Note: the PDK is modified. The flow below ran on ASAP7 with modified .lib files, in which the cells' delays, pin capacitances and power were randomly rescaled. The results are therefore not those of the original ASAP7. The other PDK files (.lef, .gds, wire RC) are unchanged.

<file path="src/rtl/reg_bank_pkg.sv">
// Shared constants and types for the lab CPU register bank.
// Holds the default geometry, the special-register indices and the output-slot state type.
package reg_bank_pkg;

   localparam int DEF_WIDTH   = 8;
   localparam int DEF_ADDR_W  = 3;
   localparam int DEF_OUT_IDX = 1;
   localparam int DEF_CNT_IDX = 5;

   typedef enum logic {
      EMPTY = 1'b0,
      FULL  = 1'b1
   } out_state_t;

endpackage

</file>
<file path="src/rtl/reg_bank_out_slot.sv">
// Output-slot register with a valid/ready handshake toward the output consumer.
// A write to a full slot that is not being drained is refused through wrStall_o.
module out_slot
   import reg_bank_pkg::*;
#(
   parameter int WIDTH = DEF_WIDTH
) (
   input  logic             clk,
   input  logic             rst,
   input  logic             wrReq_i,
   input  logic [WIDTH-1:0] wrData_i,
   input  logic             outReady_i,
   output logic [WIDTH-1:0] dataOut_o,
   output logic             outValid_o,
   output logic             wrStall_o
);

   out_state_t       state_q;
   out_state_t       state_d;
   logic [WIDTH-1:0] dataOut_q;
   logic [WIDTH-1:0] dataOut_d;

   always_ff @(posedge clk or posedge rst) begin
      if (rst) begin
         state_q   <= EMPTY;
         dataOut_q <= '0;
      end else begin
         state_q   <= state_d;
         dataOut_q <= dataOut_d;
      end
   end

   // A full slot only takes a new word on the same edge the consumer drains the old one.
   always_comb begin
      state_d   = state_q;
      dataOut_d = dataOut_q;
      wrStall_o = 1'b0;
      case (state_q)
         EMPTY: begin
            if (wrReq_i) begin
               state_d   = FULL;
               dataOut_d = wrData_i;
            end
         end
         FULL: begin
            if (wrReq_i && outReady_i) begin
               dataOut_d = wrData_i;
            end else if (wrReq_i) begin
               wrStall_o = 1'b1;
            end else if (outReady_i) begin
               state_d = EMPTY;
            end
         end
      endcase
   end

   assign dataOut_o  = dataOut_q;
   assign outValid_o = (state_q == FULL);

endmodule

</file>
<file path="src/rtl/reg_bank.sv">
// Register bank for the lab CPU: clocked writes, two async read ports, an output slot and a loop counter.
// Define REG_BANK_BYPASS_EN to forward an accepted write straight to a matching read port.
module reg_bank
   import reg_bank_pkg::*;
#(
   parameter int WIDTH   = DEF_WIDTH,
   parameter int ADDR_W  = DEF_ADDR_W,
   parameter int OUT_IDX = DEF_OUT_IDX,
   parameter int CNT_IDX = DEF_CNT_IDX
) (
   input  logic              CLK,
   input  logic              RESET,
   input  logic              REG_WR,
   input  logic [ADDR_W-1:0] REG_DEST,
   input  logic [WIDTH-1:0]  WRITE_DATA,
   input  logic [ADDR_W-1:0] REG1,
   input  logic [ADDR_W-1:0] REG2,
   output logic [WIDTH-1:0]  DATA_1,
   output logic [WIDTH-1:0]  DATA_2,
   input  logic              CNT_DEC,
   output logic              CNT_ZERO,
   output logic [WIDTH-1:0]  DATA_O,
   output logic              OUT_VALID,
   input  logic              OUT_READY,
   output logic              WR_STALL
);

   localparam int                DEPTH    = 2 ** ADDR_W;
   localparam logic [ADDR_W-1:0] OUT_ADDR = ADDR_W'(OUT_IDX);
   localparam logic [ADDR_W-1:0] CNT_ADDR = ADDR_W'(CNT_IDX);

   logic [WIDTH-1:0] regFile_q [DEPTH];
   logic [WIDTH-1:0] regFile_d [DEPTH];
   logic             slotWrReq;
   logic             wrAccept;
   logic             cntWrite;
   logic [WIDTH-1:0] storedData1;
   logic [WIDTH-1:0] storedData2;

   assign slotWrReq = REG_WR && (REG_DEST == OUT_ADDR);
   assign wrAccept  = REG_WR && !WR_STALL;
   assign cntWrite  = wrAccept && (REG_DEST == CNT_ADDR);

   out_slot #(
      .WIDTH(WIDTH)
   ) u_outSlot (
      .clk       (CLK),
      .rst       (RESET),
      .wrReq_i   (slotWrReq),
      .wrData_i  (WRITE_DATA),
      .outReady_i(OUT_READY),
      .dataOut_o (DATA_O),
      .outValid_o(OUT_VALID),
      .wrStall_o (WR_STALL)
   );

   // A write to the counter beats a decrement in the same cycle; decrement saturates at zero.
   always_comb begin
      regFile_d = regFile_q;
      if (wrAccept) begin
         regFile_d[REG_DEST] = WRITE_DATA;
      end
      if (CNT_DEC && !cntWrite && (regFile_q[CNT_ADDR] != '0)) begin
         regFile_d[CNT_ADDR] = regFile_q[CNT_ADDR] - WIDTH'(1);
      end
   end

   always_ff @(posedge CLK or posedge RESET) begin
      if (RESET) begin
         for (int i = 0; i < DEPTH; i++) begin
            regFile_q[i] <= '0;
         end
      end else begin
         regFile_q <= regFile_d;
      end
   end

   assign CNT_ZERO = (regFile_q[CNT_ADDR] == '0);

   // The output slot's live contents live in out_slot, so its index reads from there.
   assign storedData1 = (REG1 == OUT_ADDR) ? DATA_O : regFile_q[REG1];
   assign storedData2 = (REG2 == OUT_ADDR) ? DATA_O : regFile_q[REG2];

`ifdef REG_BANK_BYPASS_EN
   assign DATA_1 = (wrAccept && (REG1 == REG_DEST)) ? WRITE_DATA : storedData1;
   assign DATA_2 = (wrAccept && (REG2 == REG_DEST)) ? WRITE_DATA : storedData2;
`else
   assign DATA_1 = storedData1;
   assign DATA_2 = storedData2;
`endif

endmodule

</file>
<file path="config.mk">
export PLATFORM = asap7
export DESIGN_NAME = reg_bank
export DESIGN_NICKNAME = d
export VERILOG_FILES = /design/src/rtl/reg_bank_pkg.sv /design/src/rtl/reg_bank_out_slot.sv /design/src/rtl/reg_bank.sv
export SDC_FILE = /design/constraint.sdc
export NUM_CORES = 1
export LEC_CHECK = 0
export BC_NLDM_LIB_FILES = /design/modified/asap7sc7p5t_AO_RVT_FF_nldm_211120.lib /design/modified/asap7sc7p5t_INVBUF_RVT_FF_nldm_220122.lib /design/modified/asap7sc7p5t_OA_RVT_FF_nldm_211120.lib /design/modified/asap7sc7p5t_SIMPLE_RVT_FF_nldm_211120.lib /design/modified/asap7sc7p5t_SEQ_RVT_FF_nldm_220123.lib
export BUFFER_PORTS_ARGS = -buffer_cell BUFx2_ASAP7_75t_R
export CELL_PAD_IN_SITES_DETAIL_PLACEMENT = 0
export CELL_PAD_IN_SITES_GLOBAL_PLACEMENT = 1
export CORE_MARGIN = 0.75
export CORE_UTILIZATION = 48
export CORNER = BC
export CTS_BUF_LIST = BUFx16f_ASAP7_75t_R
export DETAILED_ROUTE_END_ITERATION = 12
export PLACE_DENSITY = 0.89
export SLEW_MARGIN = 20
export SYNTH_ARGS = -nofsm -noshare
export SYNTH_HDL_FRONTEND = slang
export SYNTH_SLANG_ARGS = --single-unit
</file>
<file path="constraint.sdc">
# times in ps, capacitances in fF
create_clock -name CLK -period 191 [get_ports CLK]
set_input_delay 0 -clock CLK [delete_from_list [all_inputs] [get_ports CLK]]
set_output_delay 0 -clock CLK [all_outputs]
set_load 5 [all_outputs]
</file>
<file path="asap7_excerpts/config.mk">
# Some lines of asap7/config.mk
# A value set with ?= is a default, which the design's own settings replace.
export DONT_USE_CELLS          = *x1p*_ASAP7* *xp*_ASAP7*
export DONT_USE_CELLS          += SDF* ICG*
export PLACE_DENSITY ?= 0.60
export MIN_ROUTING_LAYER       ?= M2
export MIN_CLK_ROUTING_LAYER   ?= M4
export MAX_ROUTING_LAYER       ?= M7
</file>
<file path="asap7_excerpts/tech.lef">
# Some lines of asap7/lef/asap7_tech_1x_201209.lef
LAYER M1
  TYPE ROUTING ;
  DIRECTION VERTICAL ;
  PITCH 0.036 ;
  WIDTH 0.018 ;
END M1
LAYER M2
  TYPE ROUTING ;
  DIRECTION HORIZONTAL ;
  WIDTH 0.018 ;
  PITCH 0.045 0.036 ;
END M2
LAYER M3
  TYPE ROUTING ;
  DIRECTION VERTICAL ;
  PITCH 0.036 ;
  WIDTH 0.018 ;
END M3
LAYER M4
  TYPE ROUTING ;
  DIRECTION HORIZONTAL ;
  PITCH 0.048 ;
  WIDTH 0.024 ;
END M4
LAYER M5
  TYPE ROUTING ;
  DIRECTION VERTICAL ;
  PITCH 0.048 ;
  WIDTH 0.024 ;
END M5
LAYER M6
  TYPE ROUTING ;
  DIRECTION HORIZONTAL ;
  PITCH 0.064 ;
  WIDTH 0.032 ;
END M6
LAYER M7
  TYPE ROUTING ;
  DIRECTION VERTICAL ;
  PITCH 0.064 ;
  WIDTH 0.032 ;
  TYPE ROUTING ;
  DIRECTION VERTICAL ;
END M7
# Some lines of asap7/lef/asap7sc7p5t_28_R_1x_220121a.lef
SITE asap7sc7p5t
  CLASS CORE ;
  SIZE 0.054 BY 0.270 ;
END asap7sc7p5t
</file>
<file path="asap7_excerpts/setRC.tcl">
# Some lines of asap7/setRC.tcl
# kohm/um and fF/um, for estimates until the routed wires are extracted.
set_layer_rc -layer M2 -resistance 4.62311E-02 -capacitance 1.84542E-01
set_layer_rc -layer M3 -resistance 3.63251E-02 -capacitance 1.53955E-01
set_layer_rc -layer M4 -resistance 2.03083E-02 -capacitance 1.89434E-01
set_layer_rc -layer M5 -resistance 1.93005E-02 -capacitance 1.71593E-01
set_layer_rc -layer M6 -resistance 1.18619E-02 -capacitance 1.76146E-01
set_layer_rc -layer M7 -resistance 1.25311E-02 -capacitance 1.47030E-01
set_wire_rc -signal -resistance 3.23151E-02 -capacitance 1.73323E-01
set_wire_rc -clock -resistance 5.13971E-02 -capacitance 1.44549E-01
</file>
<file path="asap7_excerpts/modified/cells.lib">
/* modified .lib: these are not the original PDK's values */
/* Excerpt of the modified library that the flow read. It holds, for a selection of cell families,
   the type with the most total area after synthesis of run 1. It also covers part of the worst
   setup path after layout of run 1. Some of that path's arcs have their delay table, with only the
   index points near the path's slews and loads. Of an arc's conditions, only those that set its
   delay on the path are kept. The other tables are samples, cut to their first index points. All
   files have the units and conditions of the first. Everything else is left out. */
/* /design/modified/asap7sc7p5t_AO_RVT_FF_nldm_211120.lib (modified) */
library (asap7sc7p5t_AO_RVT_FF_nldm_211120) {
  delay_model : table_lookup;
  capacitive_load_unit (1,ff);
  leakage_power_unit : "1pW";
  time_unit : "1ps";
  voltage_unit : "1V";
  input_threshold_pct_fall : 50;
  input_threshold_pct_rise : 50;
  nom_voltage : 0.77;
  output_threshold_pct_fall : 50;
  output_threshold_pct_rise : 50;
  slew_lower_threshold_pct_fall : 10;
  slew_lower_threshold_pct_rise : 10;
  slew_upper_threshold_pct_fall : 90;
  slew_upper_threshold_pct_rise : 90;
  lu_table_template (delay_template_7x7_x1) {
    variable_1 : input_net_transition;
    variable_2 : total_output_net_capacitance;
  }
  cell (AO21x1_ASAP7_75t_R) {
    area : 0.08748;
    leakage_power () {
      value : 70.533;
    }
    pin (Y) {
      direction : output;
      function : "(A1 * A2) + (B)";
      timing () {
        related_pin : "A1";
        timing_sense : positive_unate;
        timing_type : combinational;
        cell_rise (delay_template_7x7_x1) {
          index_1 ("5, 10, 20");
          index_2 ("0.72, 1.44, 2.88");
          values ( \
            "7.50636, 8.89112, 11.3714", \
            "8.04084, 9.42786, 11.9049", \
            "8.92576, 10.3382, 12.8415" \
          );
        }
      }
    }
    pin (A1) {
      direction : input;
      capacitance : 0.824611;
      rise_capacitance : 0.824611;
      fall_capacitance : 0.813424;
    }
    pin (A2) {
      direction : input;
      capacitance : 0.84345;
      rise_capacitance : 0.84345;
      fall_capacitance : 0.843221;
    }
    pin (B) {
      direction : input;
      capacitance : 0.843836;
      rise_capacitance : 0.833668;
      fall_capacitance : 0.843836;
    }
  }
}
/* /design/modified/asap7sc7p5t_INVBUF_RVT_FF_nldm_220122.lib (modified) */
library (asap7sc7p5t_INVBUF_RVT_FF_nldm_211120) {
  lu_table_template (delay_template_7x7_x1) {
    variable_1 : input_net_transition;
    variable_2 : total_output_net_capacitance;
  }
  cell (BUFx2_ASAP7_75t_R) {
    area : 0.0729;
    pin (Y) {
      direction : output;
      function : "A";
      timing () {
        related_pin : "A";
        timing_sense : positive_unate;
        timing_type : combinational;
        cell_fall (delay_template_7x7_x1) {
          index_1 ("5, 10, 20");
          index_2 ("1.44, 2.88, 5.76");
          values ( \
            "10.984, 12.7965, 15.9252", \
            "12.3271, 14.141, 17.2457", \
            "14.8901, 16.7111, 19.818" \
          );
        }
      }
    }
    pin (A) {
      direction : input;
      capacitance : 0.55396;
      rise_capacitance : 0.55396;
      fall_capacitance : 0.553638;
    }
  }
  cell (BUFx6f_ASAP7_75t_R) {
    area : 0.1458;
    leakage_power () {
      value : 104.372;
    }
    pin (Y) {
      direction : output;
      function : "A";
    }
    pin (A) {
      direction : input;
      capacitance : 1.27983;
      rise_capacitance : 1.27983;
      fall_capacitance : 1.27644;
    }
  }
  cell (INVx1_ASAP7_75t_R) {
    area : 0.04374;
    leakage_power () {
      value : 15.3296;
    }
    pin (Y) {
      direction : output;
      function : "!A";
      timing () {
        related_pin : "A";
        timing_sense : negative_unate;
        timing_type : combinational;
        cell_rise (delay_template_7x7_x1) {
          index_1 ("5, 10, 20");
          index_2 ("0.72, 1.44, 2.88");
          values ( \
            "4.99362, 6.89237, 10.6104", \
            "6.41468, 8.50924, 12.2106", \
            "8.42575, 11.208, 15.5921" \
          );
        }
      }
    }
    pin (A) {
      direction : input;
      capacitance : 0.820459;
      rise_capacitance : 0.820414;
      fall_capacitance : 0.820459;
    }
  }
}
/* /design/modified/asap7sc7p5t_OA_RVT_FF_nldm_211120.lib (modified) */
library (asap7sc7p5t_OA_RVT_FF_nldm_211120) {
  lu_table_template (delay_template_7x7_x1) {
    variable_1 : input_net_transition;
    variable_2 : total_output_net_capacitance;
  }
  power_lut_template (power_template_7x7_x1) {
    variable_1 : input_transition_time;
    variable_2 : total_output_net_capacitance;
  }
  cell (OA211x2_ASAP7_75t_R) {
    area : 0.11664;
    pin (Y) {
      direction : output;
      function : "(A1 * B * C) + (A2 * B * C)";
      timing () {
        related_pin : "C";
        timing_sense : positive_unate;
        timing_type : combinational;
        when : "(A1 * A2 * B)";
        cell_fall (delay_template_7x7_x1) {
          index_1 ("5, 10");
          index_2 ("1.44, 2.88, 5.76");
          values ( \
            "28.5009, 31.5505, 36.3956", \
            "30.1041, 33.1677, 38.0263" \
          );
        }
      }
    }
    pin (A1) {
      direction : input;
      capacitance : 0.708927;
      rise_capacitance : 0.702997;
      fall_capacitance : 0.708927;
    }
    pin (A2) {
      direction : input;
      capacitance : 0.747249;
      rise_capacitance : 0.746788;
      fall_capacitance : 0.747249;
    }
    pin (B) {
      direction : input;
      capacitance : 0.572492;
      rise_capacitance : 0.572492;
      fall_capacitance : 0.563681;
    }
    pin (C) {
      direction : input;
      capacitance : 0.585912;
      rise_capacitance : 0.585912;
      fall_capacitance : 0.575276;
    }
  }
  cell (OA21x2_ASAP7_75t_R) {
    area : 0.10206;
    leakage_power () {
      value : 49.7251;
    }
    pin (Y) {
      direction : output;
      function : "(A1 * B) + (A2 * B)";
      internal_power () {
        related_pin : "B";
        when : "(!A1 * A2)";
        rise_power (power_template_7x7_x1) {
          index_1 ("5, 10, 20");
          index_2 ("1.44, 2.88");
          values ( \
            "0.252054, 0.263718", \
            "0.245205, 0.256095", \
            "0.239684, 0.247477" \
          );
        }
      }
    }
    pin (A1) {
      direction : input;
      capacitance : 0.810048;
      rise_capacitance : 0.799257;
      fall_capacitance : 0.810048;
    }
    pin (A2) {
      direction : input;
      capacitance : 0.849522;
      rise_capacitance : 0.849522;
      fall_capacitance : 0.849432;
    }
    pin (B) {
      direction : input;
      capacitance : 0.833581;
      rise_capacitance : 0.833581;
      fall_capacitance : 0.82432;
    }
  }
}
/* /design/modified/asap7sc7p5t_SIMPLE_RVT_FF_nldm_211120.lib (modified) */
library (asap7sc7p5t_SIMPLE_RVT_FF_nldm_250407) {
  lu_table_template (delay_template_7x7) {
    variable_1 : input_net_transition;
    variable_2 : total_output_net_capacitance;
  }
  power_lut_template (power_template_7x7) {
    variable_1 : input_transition_time;
    variable_2 : total_output_net_capacitance;
  }
  cell (AND4x1_ASAP7_75t_R) {
    area : 0.10206;
    cell_leakage_power : 27.382;
    leakage_power () {
      value : 27.382;
    }
    pin (Y) {
      direction : output;
      function : "(A * B * C * D)";
      timing () {
        related_pin : "A";
        timing_sense : positive_unate;
        timing_type : combinational;
        cell_rise (delay_template_7x7) {
          index_1 ("5, 10, 20");
          index_2 ("0.72, 1.44, 2.88");
          values ( \
            "11.9916, 13.8093, 16.8607", \
            "12.7209, 14.5378, 17.5815", \
            "14.3534, 16.162, 19.1965" \
          );
        }
      }
    }
    pin (A) {
      direction : input;
      capacitance : 0.710197;
      rise_capacitance : 0.708899;
      fall_capacitance : 0.710197;
    }
    pin (B) {
      direction : input;
      capacitance : 0.662968;
      rise_capacitance : 0.662968;
      fall_capacitance : 0.651581;
    }
    pin (C) {
      direction : input;
      capacitance : 0.66108;
      rise_capacitance : 0.66108;
      fall_capacitance : 0.648683;
    }
    pin (D) {
      direction : input;
      capacitance : 0.68046;
      rise_capacitance : 0.68046;
      fall_capacitance : 0.667276;
    }
  }
  cell (NAND2x1_ASAP7_75t_R) {
    area : 0.08748;
    cell_leakage_power : 35.7812;
    leakage_power () {
      value : 35.7812;
    }
    pin (Y) {
      direction : output;
      function : "(!A) + (!B)";
      timing () {
        related_pin : "A";
        timing_sense : negative_unate;
        timing_type : combinational;
        cell_fall (delay_template_7x7) {
          index_1 ("20, 40");
          index_2 ("0.72, 1.44");
          values ( \
            "4.73143, 5.92239", \
            "5.54541, 7.06261" \
          );
        }
      }
      internal_power () {
        related_pin : "B";
        rise_power (power_template_7x7) {
          index_1 ("5, 10, 20");
          index_2 ("0.72, 1.44, 2.88");
          values ( \
            "0.391078, 0.427575, 0.460968", \
            "0.356686, 0.388351, 0.425181", \
            "0.344528, 0.363471, 0.388884" \
          );
        }
      }
    }
    pin (A) {
      direction : input;
      capacitance : 1.19767;
      rise_capacitance : 1.19767;
      fall_capacitance : 1.16029;
    }
    pin (B) {
      direction : input;
      capacitance : 1.19941;
      rise_capacitance : 1.19762;
      fall_capacitance : 1.19941;
    }
  }
  cell (NOR2x1_ASAP7_75t_R) {
    area : 0.08748;
    cell_leakage_power : 38.0745;
    leakage_power () {
      value : 38.0745;
    }
    pin (Y) {
      direction : output;
      function : "(!A * !B)";
      timing () {
        related_pin : "A";
        timing_sense : negative_unate;
        timing_type : combinational;
        cell_rise (delay_template_7x7) {
          index_1 ("5, 10");
          index_2 ("0.72, 1.44");
          values ( \
            "5.07968, 6.49394", \
            "5.9921, 7.4515" \
          );
        }
      }
    }
    pin (A) {
      direction : input;
      capacitance : 1.06765;
      rise_capacitance : 1.0317;
      fall_capacitance : 1.06765;
    }
    pin (B) {
      direction : input;
      capacitance : 1.08211;
      rise_capacitance : 1.08211;
      fall_capacitance : 1.08019;
    }
  }
  cell (OR3x1_ASAP7_75t_R) {
    area : 0.08748;
    cell_leakage_power : 38.5876;
    leakage_power () {
      value : 38.5876;
    }
    pin (Y) {
      direction : output;
      function : "(A) + (B) + (C)";
      timing () {
        related_pin : "C";
        timing_sense : positive_unate;
        timing_type : combinational;
        cell_fall (delay_template_7x7) {
          index_1 ("10, 20");
          index_2 ("0.72, 1.44, 2.88");
          values ( \
            "21.0451, 23.6626, 28.0059", \
            "22.7819, 25.3873, 29.7327" \
          );
        }
      }
    }
    pin (A) {
      direction : input;
      capacitance : 0.85634;
      rise_capacitance : 0.85634;
      fall_capacitance : 0.854732;
    }
    pin (B) {
      direction : input;
      capacitance : 0.803275;
      rise_capacitance : 0.787913;
      fall_capacitance : 0.803275;
    }
    pin (C) {
      direction : input;
      capacitance : 0.846611;
      rise_capacitance : 0.829444;
      fall_capacitance : 0.846611;
    }
  }
  cell (TIEHIx1_ASAP7_75t_R) {
    area : 0.04374;
    cell_leakage_power : 0.423775;
    leakage_power () {
      value : 0.423775;
    }
    pin (H) {
      direction : output;
      function : "1";
    }
  }
  cell (XNOR2x2_ASAP7_75t_R) {
    area : 0.16038;
    cell_leakage_power : 86.4444;
    leakage_power () {
      value : 86.4444;
    }
    pin (Y) {
      direction : output;
      function : "(A * B) + (!A * !B)";
      timing () {
        related_pin : "A";
        timing_sense : non_unate;
        timing_type : combinational;
        cell_rise (delay_template_7x7) {
          index_1 ("5, 10");
          index_2 ("1.44, 2.88");
          values ( \
            "16.1735, 17.9421", \
            "17.0747, 18.8475" \
          );
        }
      }
    }
    pin (A) {
      direction : input;
      capacitance : 1.16882;
      rise_capacitance : 1.1619;
      fall_capacitance : 1.16882;
    }
    pin (B) {
      direction : input;
      capacitance : 1.09549;
      rise_capacitance : 1.09549;
      fall_capacitance : 0.991674;
    }
  }
}
/* /design/modified/asap7sc7p5t_SEQ_RVT_FF_nldm_220123.lib (modified) */
library (asap7sc7p5t_SEQ_RVT_FF_nldm_220123) {
  lu_table_template (delay_template_7x7) {
    variable_1 : input_net_transition;
    variable_2 : total_output_net_capacitance;
  }
  power_lut_template (passive_power_template_7x1) {
    variable_1 : input_transition_time;
  }
  cell (DFFASRHQNx1_ASAP7_75t_R) {
    area : 0.37908;
    leakage_power () {
      value : 144.91;
    }
    pin (QN) {
      direction : output;
      function : "IQN";
      timing () {
        related_pin : "CLK";
        timing_sense : non_unate;
        timing_type : rising_edge;
        cell_rise (delay_template_7x7) {
          index_1 ("5, 10");
          index_2 ("2.88, 5.76, 11.52");
          values ( \
            "32.8768, 39.7482, 51.4369", \
            "33.9617, 40.8317, 52.5467" \
          );
        }
      }
    }
    pin (CLK) {
      direction : input;
      capacitance : 0.674224;
      rise_capacitance : 0.674224;
      fall_capacitance : 0.673964;
      internal_power () {
        when : "(!D * !RESETN * !SETN * !QN)";
        rise_power (passive_power_template_7x1) {
          index_1 ("5, 10");
          values ( \
            "0.4014, 0.395592" \
          );
        }
      }
    }
    pin (D) {
      direction : input;
      capacitance : 0.835395;
      rise_capacitance : 0.835395;
      fall_capacitance : 0.831485;
    }
    pin (RESETN) {
      direction : input;
      capacitance : 1.0759;
      rise_capacitance : 1.0759;
      fall_capacitance : 1.07241;
    }
    pin (SETN) {
      direction : input;
      capacitance : 1.56038;
      rise_capacitance : 1.55723;
      fall_capacitance : 1.56038;
    }
    ff (IQN,IQNN) {
      clear : "!SETN";
      clocked_on : "CLK";
      next_state : "!D";
      preset : "!RESETN";
    }
  }
}
</file>
(results with the modified .lib)
# ---- The excerpt's cells in the synthesized netlist of run 1
# lib_cell count total_area_um2
set synth_cells_by_type {}
lappend synth_cells_by_type {DFFASRHQNx1 65 24.640}
lappend synth_cells_by_type {NAND2x1 108 9.448}
lappend synth_cells_by_type {OA21x2 74 7.552}
lappend synth_cells_by_type {OA211x2 49 5.715}
lappend synth_cells_by_type {AO21x1 36 3.149}
lappend synth_cells_by_type {BUFx6f 17 2.479}
lappend synth_cells_by_type {INVx1 49 2.143}
lappend synth_cells_by_type {OR3x1 21 1.837}
lappend synth_cells_by_type {BUFx2 25 1.822}
lappend synth_cells_by_type {NOR2x1 17 1.487}
lappend synth_cells_by_type {XNOR2x2 4 0.642}
lappend synth_cells_by_type {AND4x1 5 0.510}
lappend synth_cells_by_type {TIEHIx1 1 0.044}
lappend synth_cells_by_type {{types not in the excerpt (19)} 56 5.861}
lappend synth_cells_by_type {total 527 67.330}

# ---- Worst setup path after layout of run 1, arc by arc
# With extracted wires. A load is pins plus wire; the timer also models wire resistance, so a delay can differ from the table's value at that load.
dict set report layout_path_start {
  path_kind {flip-flop to output port}
  launch_clock_arrival_ps 29.4
}
# lib_cell arc edge_in_out wire_delay_in_ps in_slew_ps load_cap_fF arc_delay_ps
set layout_arcs {}
lappend layout_arcs {DFFASRHQNx1 {CLK -> QN} {rise -> rise} 0.0 7.2 7.37 43.2}
lappend layout_arcs {NAND2x1 {A -> Y} {rise -> fall} 0.5 38.7 0.65 5.4}
lappend layout_arcs {OA211x2 {C -> Y} {fall -> fall} 0.0 7.5 1.19 28.7}
lappend layout_arcs {OR3x1 {C -> Y} {fall -> fall} 0.1 10.9 1.34 23.4}
lappend layout_arcs {OA21x2 {B -> Y} {fall -> fall} 0.2 12.9 0.96 15.0}
lappend layout_arcs {BUFx2 {A -> Y} {fall -> fall} 0.2 7.5 5.53 15.9}
dict set report layout_path_end {
  arrival_time_ps 162.7
  required_time_ps 191.0
  slack_ps 28.3
}

(results with the modified .lib)
==> metrics.csv, run 1 <==
stage,metric,value,unit
logic_synthesis,Post-synth top flop,DFFASRHQNx1,
power,proportion of power drawn by the clock network,28.4,%
final_layout,multi-input combinational cell area,33.6,um^2
place,Final Wtd Congestion,0.601,
logic_synthesis,Adder-Cell Fraction of Synth Area,0,%
die,Initial Utilization,49.0,%
logic_synthesis,synthesized cell area,67.3,um^2
logic_synthesis,fraction of synthesized cell area in xor and xnor cells,0.953,%
logic_synthesis,simple-gate share of the synthesized area,22.6,%
logic_synthesis,Post-Syn Instances,527,
critical_path,crit-path cells,NAND2x1 > OA211x2 > OR3x1 > OA21x2 > BUFx2,
final_layout,share of cells above drive strength 1,38.0,%
logic_synthesis,Ys Warns,1,
global_routing,largest net degree at the start of global routing,25,
power,sw power,872,uW
route,# DRC,0,
final_layout,Area Growth Syn to Fin,12.0,%
critical_path,nature of the critical path endpoint,output port,
cts,Post-CTS Setup Inserts,0,
logic_synthesis,post-synthesis compound-gate area fraction,26.4,%
run_status,status,"complete, no violations",
final_layout,fin nets,640,
cts,CTS Buf Count,9,
critical_path,family with the most delay on the worst path,compound AO/OA/AOI/OAI gates,
sta,max_slew headroom,68.2,%
sta,Setup TNS,0,ps
route,Routed Antenna Nets,0,
critical_path,Worst Path Max Fanout,7,
cts,Longest Clk Path Bufs,2,
route,1st-pass router iterations,3,
logic_synthesis,Yosys reg bits,65,
sta,Final Cycle Share,85.2,%
critical_path,Critical Path Source Type,flip-flop,
route,WL final,1.45,mm
global_routing,vias in the first global route,4570,
logic_synthesis,Yosys cell types,32,
place,placed wire-length estimate,1.05,mm
critical_path,buffers and inverters on the worst path,1,
route,via count,5010,
critical_path,Crit path required time,191,ps
die,num rows,43,
sta,fmax,6150,MHz
sta,Setup Skew,3.34,ps
critical_path,peak per-stage delay on the critical path,43,ps
sta,final setup vio count,0,
cts,"Reg clk slew, reported paths",7,ps
sta,max-slew violations,0,
logic_synthesis,Mean Syn Cell Area,0.128,um^2
die,IO Pins,49,
sta,RSZ-0062 raised after global routing,false,
final_layout,ANT cells,0,
final_layout,final core occ,54.9,%
global_routing,global-route usage over all layers,10.4,%
route,WL/cell,2.06,um
sta,"Hold Vio Cnt, Final",0,
logic_synthesis,share of the yosys chip area belonging to registers,36.6,%
route,initial detailed-routing violation count,134,
final_layout,Register Area,24.6,um^2
cts,Clock Latency Late Sink,32,ps
die,die height,13.3,um
power,internal power,1.83,mW
global_routing,grt total ovfl,0,
power,sw frac,32.3,%
power,VDD IR max,0.0138,V
critical_path,worst endpoint data arrival time,163,ps
cts,CTS H-tree depth,3,
sta,min Tclk post-route,163,ps
final_layout,fillers,754,
power,power density cells,35800,mW/mm^2
route,drt via density,7.11,
worst_hold_path,Hold Crit Class,primary input to flip-flop,
critical_path,CP max stage cell,DFFASRHQNx1,
place,port bufs,48,
cts,clock tree from TritonCTS,built,
die,core footprint,137,um^2
logic_synthesis,ys async rst share,100,%
global_routing,global-route wire length before repair,2.32,mm
die,Die Wd,13.3,um
cts,CTS root buf,BUFx16f,
sta,Worst Max-Slew Pin Slew,102,ps
power,static leakage,21.7,nW
cts,clock sinks,65,
power,Gate power share,35.9,%
logic_synthesis,largest family of logic cells by synthesized area,compound AO/OA/AOI/OAI gates,
power,sequential fraction of design power,35.6,%
die,total die area,178,um^2
critical_path,critical path class,flip-flop to output port,
run,Max Cap Violations,0,
## state kept, by name, indices dropped and copies added, names as in the netlist
| name | count |
|---|---|
| u_outSlot.outValid_o | 1 |
| regFile_q | 57 |
| u_outSlot.dataOut_o | 7 |
## Yosys cell counts (2+ instances only)
cell / number / area, um^2
NAND2x1: 108 / 9.45
OA21x2: 74 / 7.55
DFFASRHQNx1: 65 / 24.6
INVx1: 49 / 2.14
OA211x2: 49 / 5.72
AO21x1: 36 / 3.15
BUFx2: 25 / 1.82
OR3x1: 21 / 1.84
BUFx6f: 17 / 2.48
NOR2x1: 17 / 1.49
BUFx3: 14 / 1.22
INVx2: 6 / 0.350
AND4x1: 5 / 0.510
OR4x1: 5 / 0.510
AND2x2: 4 / 0.350
AND3x1: 4 / 0.350
BUFx4f: 4 / 0.467
XNOR2x2: 4 / 0.642
AOI211x1: 3 / 0.525
AND4x2: 2 / 0.233
AO221x1: 2 / 0.292
BUFx5: 2 / 0.233
OAI21x1: 2 / 0.233
## cell usage in the layout (no fill, tap or decap), drive strengths merged, types with 5 or more instances in the layout
cell       synthesis  layout
NAND2            109     109
BUF               63      88
OA21              74      74
DFFASRHQN         65      65
TIEHI              1      65
INV               56      59
OA211             49      49
AO21              36      36
OR3               22      22
NOR2              17      17
AND4               7       7
OR4                5       5
## power by group through the flow
stage	Combinational (mW)	Clock (mW)	Sequential [mW]
after floorplan	0.987	0	0.891
after global placement	0.936	0	0.964
after detailed placement	0.942	0	0.968
after CTS	0.968	0.771	0.962
after global routing	1.00	0.788	0.972
final	0.970	0.767	0.961
## timing repair
item	4_1_cts	5_1_grt
hold buffers	15	0
resized for setup	0	0
endpoints found under the hold margin	61	0
## layer usage
metal  part of all wire, %  GRT usage (%)  routed length, um
M2                      37           24.8                534
M3                      48           20.0                692
M5                     2.3           2.78                 33
M6                       0              0                  0
M4                      13           3.35                189
M7                       0              0                  0
## final cells by class
class | instances | share of cell area (%)
Sequential cell | 65 | 32.7
Multi-Input combinational cell | 342 | 44.5
Tie cell | 65 | 3.77
Clock inverter | 3 | 0.251
Inverter | 56 | 3.42
Clock buffer | 9 | 3.83
Tap cell | 86 | 3.33
Timing Repair Buffer | 79 | 8.18
## worst paths after layout
path / start / to / slack [ps] / cells past startpoint
setup / recovery: regFile_q[16] / DATA_1[0] / 28 / 5
max in group asynchronous: RESET / regFile_q[26] / 129 / 4
min in group asynchronous: RESET / regFile_q[32] / 4 / 3
hold / removal: CNT_DEC / regFile_q[20] / 3 / 4
hold reg to reg: regFile_q[60] / regFile_q[60] / 38 / 2
setup reg to reg: regFile_q[17] / regFile_q[20] / 44 / 5
## logic make-up after synthesis
group | Yosys count
other cells | 1
buf+inv | 119
simple gates | 170
xor+xnor | 4
flops | 65
compound gates | 168
## through the flow
step / cells / setup WS (ps) / cell area, um^2 / hold WS [ps] / total power [mW]
2_1_floorplan: 591 / 30.2 / 70.1 / -1.06 / 1.88
3_3_place_gp: 678 / 55.1 / 71.2 / 11.7 / 1.90
3_5_place_dp: 678 / 54.8 / 71.2 / 12.3 / 1.91
4_1_cts: 705 / 26.9 / 75.4 / 2.01 / 2.70
5_1_grt: 705 / 23.2 / 75.4 / 2.24 / 2.76
6_report: 705 / 28.3 / 75.4 / 2.53 / 2.70
## tightest hold or removal path, cell delays in order
cell and delay (ps):
BUFx2 12, AND4x2 8, AO221x1 8, BUFx2 10
Note: power is estimated with default switching activity, not from simulation.
==> inputs of run 2 (changes only) <==
--- a/config.mk
+++ b/config.mk
@@ -14,6 +14,7 @@
 export CORNER = BC
 export CTS_BUF_LIST = BUFx16f_ASAP7_75t_R
 export DETAILED_ROUTE_END_ITERATION = 12
+export GPL_TIMING_DRIVEN = 0
 export PLACE_DENSITY = 0.89
 export SLEW_MARGIN = 20
 export SYNTH_ARGS = -nofsm -noshare
(results with the modified .lib)
==> run 2 against run 1 <==
Against the previous run:
- highest routed layer is now M6
- critical path depth rose by 1
- largest cell class unchanged
- sequential cell count did not move
- fmax fell by 3.5%
- total power rose by 11%
- register-to-register slack improved by 4 ps
==> metrics.csv, run 2 (same netlist as run 1, synthesis figures left out) <==
stage,metric,value,unit
die,Initial Utilization,49.0,%
global_routing,grt total ovfl,0,
sta,max-slew violations,0,
cts,"Reg clk slew, reported paths",7,ps
sta,RSZ-0062 raised after global routing,false,
route,Routed Antenna Nets,0,
die,total die area,178,um^2
run_status,status,"complete, no violations",
die,die height,13.3,um
cts,clock sinks,65,
sta,setup slack after layout,22.4,ps
cts,Longest Clk Path Bufs,2,
sta,"Hold Vio Cnt, Final",0,
place,Final Wtd Congestion,0.633,
sta,Setup TNS,0,ps
sta,Worst Max-Slew Pin Slew,57.9,ps
final_layout,ANT cells,0,
route,initial detailed-routing violation count,125,
global_routing,global-route usage over all layers,11.5,%
place,port bufs,31,
critical_path,Critical Path Source Type,flip-flop,
final_layout,Largest register FFs,57,
die,Die Wd,13.3,um
place,placed wire-length estimate,1.18,mm
final_layout,"most common cell after layout, fill and taps aside",NAND2x1,
die,core footprint,137,um^2
power,static leakage,24.3,nW
route,1st-pass router iterations,6,
final_layout,"commonest cells after routing, fill and taps aside","NAND2x1, BUFx2, OA21x2",
sta,Setup Skew,1.94,ps
die,IO Pins,49,
global_routing,vias in the first global route,4749,
power,power density cells,36900,mW/mm^2
global_routing,largest net degree at the start of global routing,29,
cts,post-cts repair resize count,0,
worst_hold_path,Hold Crit Class,primary input to flip-flop,
final_layout,fin nets,675,
route,# DRC,0,
critical_path,critical path class,flip-flop to output port,
place,DP Worst Slack,51.0,ps
critical_path,nature of the critical path endpoint,output port,
cts,Post-CTS Setup Inserts,0,
route,WL final,1.63,mm
route,via count,5305,
die,num rows,43,
final_layout,Area Growth Syn to Fin,20.3,%
sta,fmax,5930,MHz
critical_path,Crit path required time,191,ps
sta,max_slew headroom,81.9,%
final_layout,share of cells above drive strength 1,41.6,%
critical_path,Worst Path Max Fanout,7,
global_routing,global-route wire length before repair,2.49,mm
route,WL/cell,2.19,um
sta,worst hold slack,1.45,ps
final_layout,Largest Register,regFile_q,
cts,clock tree from TritonCTS,built,
critical_path,worst endpoint data arrival time,169,ps
cts,CTS root buf,BUFx16f,
sta,final setup vio count,0,
cts,CTS Buf Count,9,
sta,Final Cycle Share,88.3,%
run,Max Cap Violations,0,
cts,Clock Latency Late Sink,31,ps
route,drt via density,7.13,
cts,CTS H-tree depth,3,
power,VDD IR max,0.0137,V
sta,min Tclk post-route,169,ps
-- run 2: report_power, final --
part	switching [mW]	internal [mW]	total (mW)
registers	0.121	0.773	0.894
logic	0.518	0.619	1.14
clock network	0.290	0.672	0.961
total	0.928	2.06	2.99
-- run 2: critical path: stages, from the launching register on --
cell	delay (ps)
DFFASRHQNx1	26
BUFx2	19
NAND2x1	5
OA211x2	28
OR3x1	23
OA21x2	17
BUFx2	17
-- run 2: area by class of cell --
type,count,area (um^2)
Sequential cell,65,24.6
Fill cell,733,56.3
Clock inverter,4,0.262
Timing Repair Buffer,51,4.21
Inverter,56,2.58
Multi-Input combinational cell,342,33.6
Clock buffer,12,3.85
Tap cell,86,2.51
Buffer,63,6.49
Tie cell,65,2.84
-- run 2: path summary, 6_finish.rpt --
path	startpoint	to	slack (ps)	cells after the start
min	CNT_DEC	regFile_q[19]	1	4
max	regFile_q[16]	DATA_2[0]	22	6
max in group asynchronous	RESET	regFile_q[16]	136	5
max reg2reg	u_outSlot.outValid_o	u_outSlot.dataOut_o[0]	48	6
min reg2reg	regFile_q[27]	regFile_q[27]	38	2
min in group asynchronous	RESET	regFile_q[56]	2	4
-- run 2: through the flow --
step / total power [mW] / area, um^2 / std cells / utilization, %
6_report: 2.99 / 81.0 / 744 / 59.0
5_1_grt: 3.06 / 81.0 / 744 / 59.0
4_1_cts: 2.99 / 81.0 / 744 / 59.0
3_5_place_dp: 2.02 / 75.6 / 710 / 55.0
3_3_place_gp: 2.00 / 74.9 / 708 / 54.6
2_1_floorplan: 1.88 / 70.1 / 591 / -
-- run 2: repair_timing --
action,in CTS,in global routing
setup endpoints to repair,0,0
hold endpoints to repair,55,0
hold buffers,18,0
-- run 2: routing by layer --
metal	track usage, %	part of all wire [%]	wire, um	vias up
M4	3.08	11	184	32
M1	-	-	-	1930
M5	3.09	2.1	34	2
M6	0	0.25	4	0
M3	22.1	47	775	397
M2	27.9	39	633	2944
M7	0	0	0	-
==> inputs of run 3 (changes only) <==
--- a/config.mk
+++ b/config.mk
@@ -16,6 +16,7 @@
 export DETAILED_ROUTE_END_ITERATION = 12
 export GPL_TIMING_DRIVEN = 0
 export PLACE_DENSITY = 0.89
+export SETUP_SLACK_MARGIN = 50.0
 export SLEW_MARGIN = 20
 export SYNTH_ARGS = -nofsm -noshare
 export SYNTH_HDL_FRONTEND = slang
(results with the modified .lib)
==> run 3 against run 2 <==
Against the previous run:
- global-route usage grew 0.15 points
- clock skew increased by 0.15 ps
- total power grew 0.49%
- core utilization is 2.0 points higher
- register-to-register slack gained 5 ps
- hold slack better by 1.1 ps
- fmax up 9.6%
- sequential share of layout area down 0.99 points
- routed wire length grew 2.1%
- clock power shrank 18%
- clock-buffer cell count decreased by 3
- critical endpoint is now DATA_1[0]
- largest cell class unchanged
==> metrics.csv, run 3 (same netlist as run 1, synthesis figures left out) <==
stage,metric,value,unit
run_status,status,"complete, no violations",
final_layout,Layout Cells excl Fill,765,
final_layout,share of cells above drive strength 1,43.6,%
cts,Longest Clk Path Bufs,2,
sta,final setup vio count,0,
global_routing,grt total ovfl,0,
critical_path,worst endpoint data arrival time,154,ps
worst_hold_path,Hold Crit Class,primary input to flip-flop,
cts,Clock Latency Late Sink,30,ps
final_layout,Largest Register,regFile_q,
critical_path,Crit path required time,191,ps
global_routing,grt M3 use,21.9,%
sta,"Hold Vio Cnt, Final",0,
cts,CTS root buf,BUFx16f,
route,WL/cell,2.18,um
route,M2 wire length,648,um
place,Placed Instances,708,
route,initial detailed-routing violation count,190,
final_layout,final core occ,61.0,%
die,IO Pins,49,
die,num rows,43,
critical_path,Critical Path Source Type,flip-flop,
die,total die area,178,um^2
route,Routed Antenna Nets,0,
place,placed wire-length estimate,1.16,mm
run,Max Cap Violations,0,
power,VDD IR max,0.0148,V
final_layout,Area Growth Syn to Fin,24.3,%
sta,min Tclk post-route,154,ps
die,core footprint,137,um^2
place,DP Worst Slack,53.6,ps
route,M4 WL,209,um
global_routing,vias in the first global route,4789,
cts,CTS H-tree depth,3,
critical_path,critical path class,flip-flop to output port,
sta,Worst Max-Slew Pin Slew,68.8,ps
cts,CTS Buf Count,9,
critical_path,Worst Path Max Fanout,3,
global_routing,M2 usage,29.4,%
global_routing,global-route wire length before repair,2.52,mm
final_layout,fin nets,697,
die,die height,13.3,um
final_layout,Largest register FFs,57,
final_layout,"most common cell after layout, fill and taps aside",NAND2x1,
cts,clock tree from TritonCTS,built,
final_layout,fillers,725,
power,Pwr Total,3.01,mW
global_routing,global-route usage over all layers,11.6,%
cts,"Reg clk slew, reported paths",7,ps
critical_path,nature of the critical path endpoint,output port,
die,Initial Utilization,49.0,%
route,via count,5375,
route,M3 Wirelength,781,um
power,static leakage,25.5,nW
sta,Final Cycle Share,80.5,%
sta,RSZ-0062 raised after global routing,true,
global_routing,Most Crowded Layer GR,M2,
sta,max-slew violations,0,
sta,setup slack after layout,37.2,ps
sta,fmax,6500,MHz
sta,Setup Skew,2.08,ps
global_routing,largest net degree at the start of global routing,66,
route,WL final,1.67,mm
sta,Setup TNS,0,ps
route,1st-pass router iterations,4,
final_layout,"commonest cells after routing, fill and taps aside","NAND2x1, OA21x2, DFFASRHQNx1, TIEHIx1, BUFx2",
global_routing,M4 GRT Util,3.19,%
die,Die Wd,13.3,um
place,port bufs,31,
final_layout,ANT cells,0,
cts,clock sinks,65,
power,power density cells,35900,mW/mm^2
route,drt via density,7.03,
place,Final Wtd Congestion,0.608,
sta,max_slew headroom,78.5,%
route,# DRC,0,
-- run 3: cell types whose count changed in the layout (fill, tap and decap cells not counted) --
cell and delta:
BUFx3 +24, BUFx2 -23, BUFx6f +23, BUFx16f -3, BUFx4f -2, AND4x1 -1, AND4x2 +1, INVx2 +1
INVx3 +1
-- run 3: layout make-up --
class / count / area, um^2 / area share (%)
multi-input cells: 342 / 33.6 / 40.1
flip-flops and latches: 65 / 24.6 / 29.4
repair buffers: 73 / 7.41 / 8.85
plain buffers: 63 / 6.84 / 8.17
clock buffers: 9 / 2.89 / 3.45
tie cells: 65 / 2.84 / 3.40
inverters: 56 / 2.60 / 3.10
well taps: 86 / 2.51 / 3.00
clock inverters: 6 / 0.379 / 0.453
-- run 3: worst max-delay path, stage by stage, from the launching register on --
cell	delay, ps
DFFASRHQNx1	29
BUFx6f	11
NAND2x1	3
OA211x2	26
OR3x1	24
OA21x2	17
BUFx6f	12
-- run 3: final timing paths --
| kind | startpoint | to | slack, ps | depth (start not counted) |
|---|---|---|---|---|
| setup / recovery | regFile_q[16] | DATA_1[0] | 37 | 6 |
| hold / removal | REG_DEST[2] | u_outSlot.outValid_o | 3 | 4 |
| setup reg to reg | regFile_q[19] | regFile_q[16] | 53 | 8 |
| hold reg to reg | regFile_q[59] | regFile_q[59] | 38 | 2 |
| max in group asynchronous | RESET | regFile_q[16] | 133 | 5 |
| min in group asynchronous | RESET | regFile_q[63] | 7 | 4 |
-- run 3: stage by stage --
step	hold slack, ps	area, um^2
finish	2.57	83.7
CTS	0.0884	82.1
global placement	11.6	74.9
global route	2.00	83.7
detailed placement	11.9	74.9
floorplan	-1.06	70.1
-- run 3: repair_timing --
action | 4_1_cts | 5_1_grt
gates resized for setup | 43 | 2
setup endpoints to repair | 18 | 18
pin swaps | 43 | 1
setup buffers | 17 | 8
endpoints found under the hold margin | 28 | 13
hold buffers | 13 | 2
-- run 3: metal layers --
metal / share of wire, % / up-vias
M2: 39 / 2957
M3: 47 / 406
M5: 1.6 / 0
M4: 13 / 39
M1: - / 1973
M6: 0 / 0
M7: 0 / -
-- run 3: power breakdown --
group	internal, mW	switching [mW]
registers	0.773	0.120
clock network	0.513	0.275
logic	0.772	0.553
total	2.06	0.948
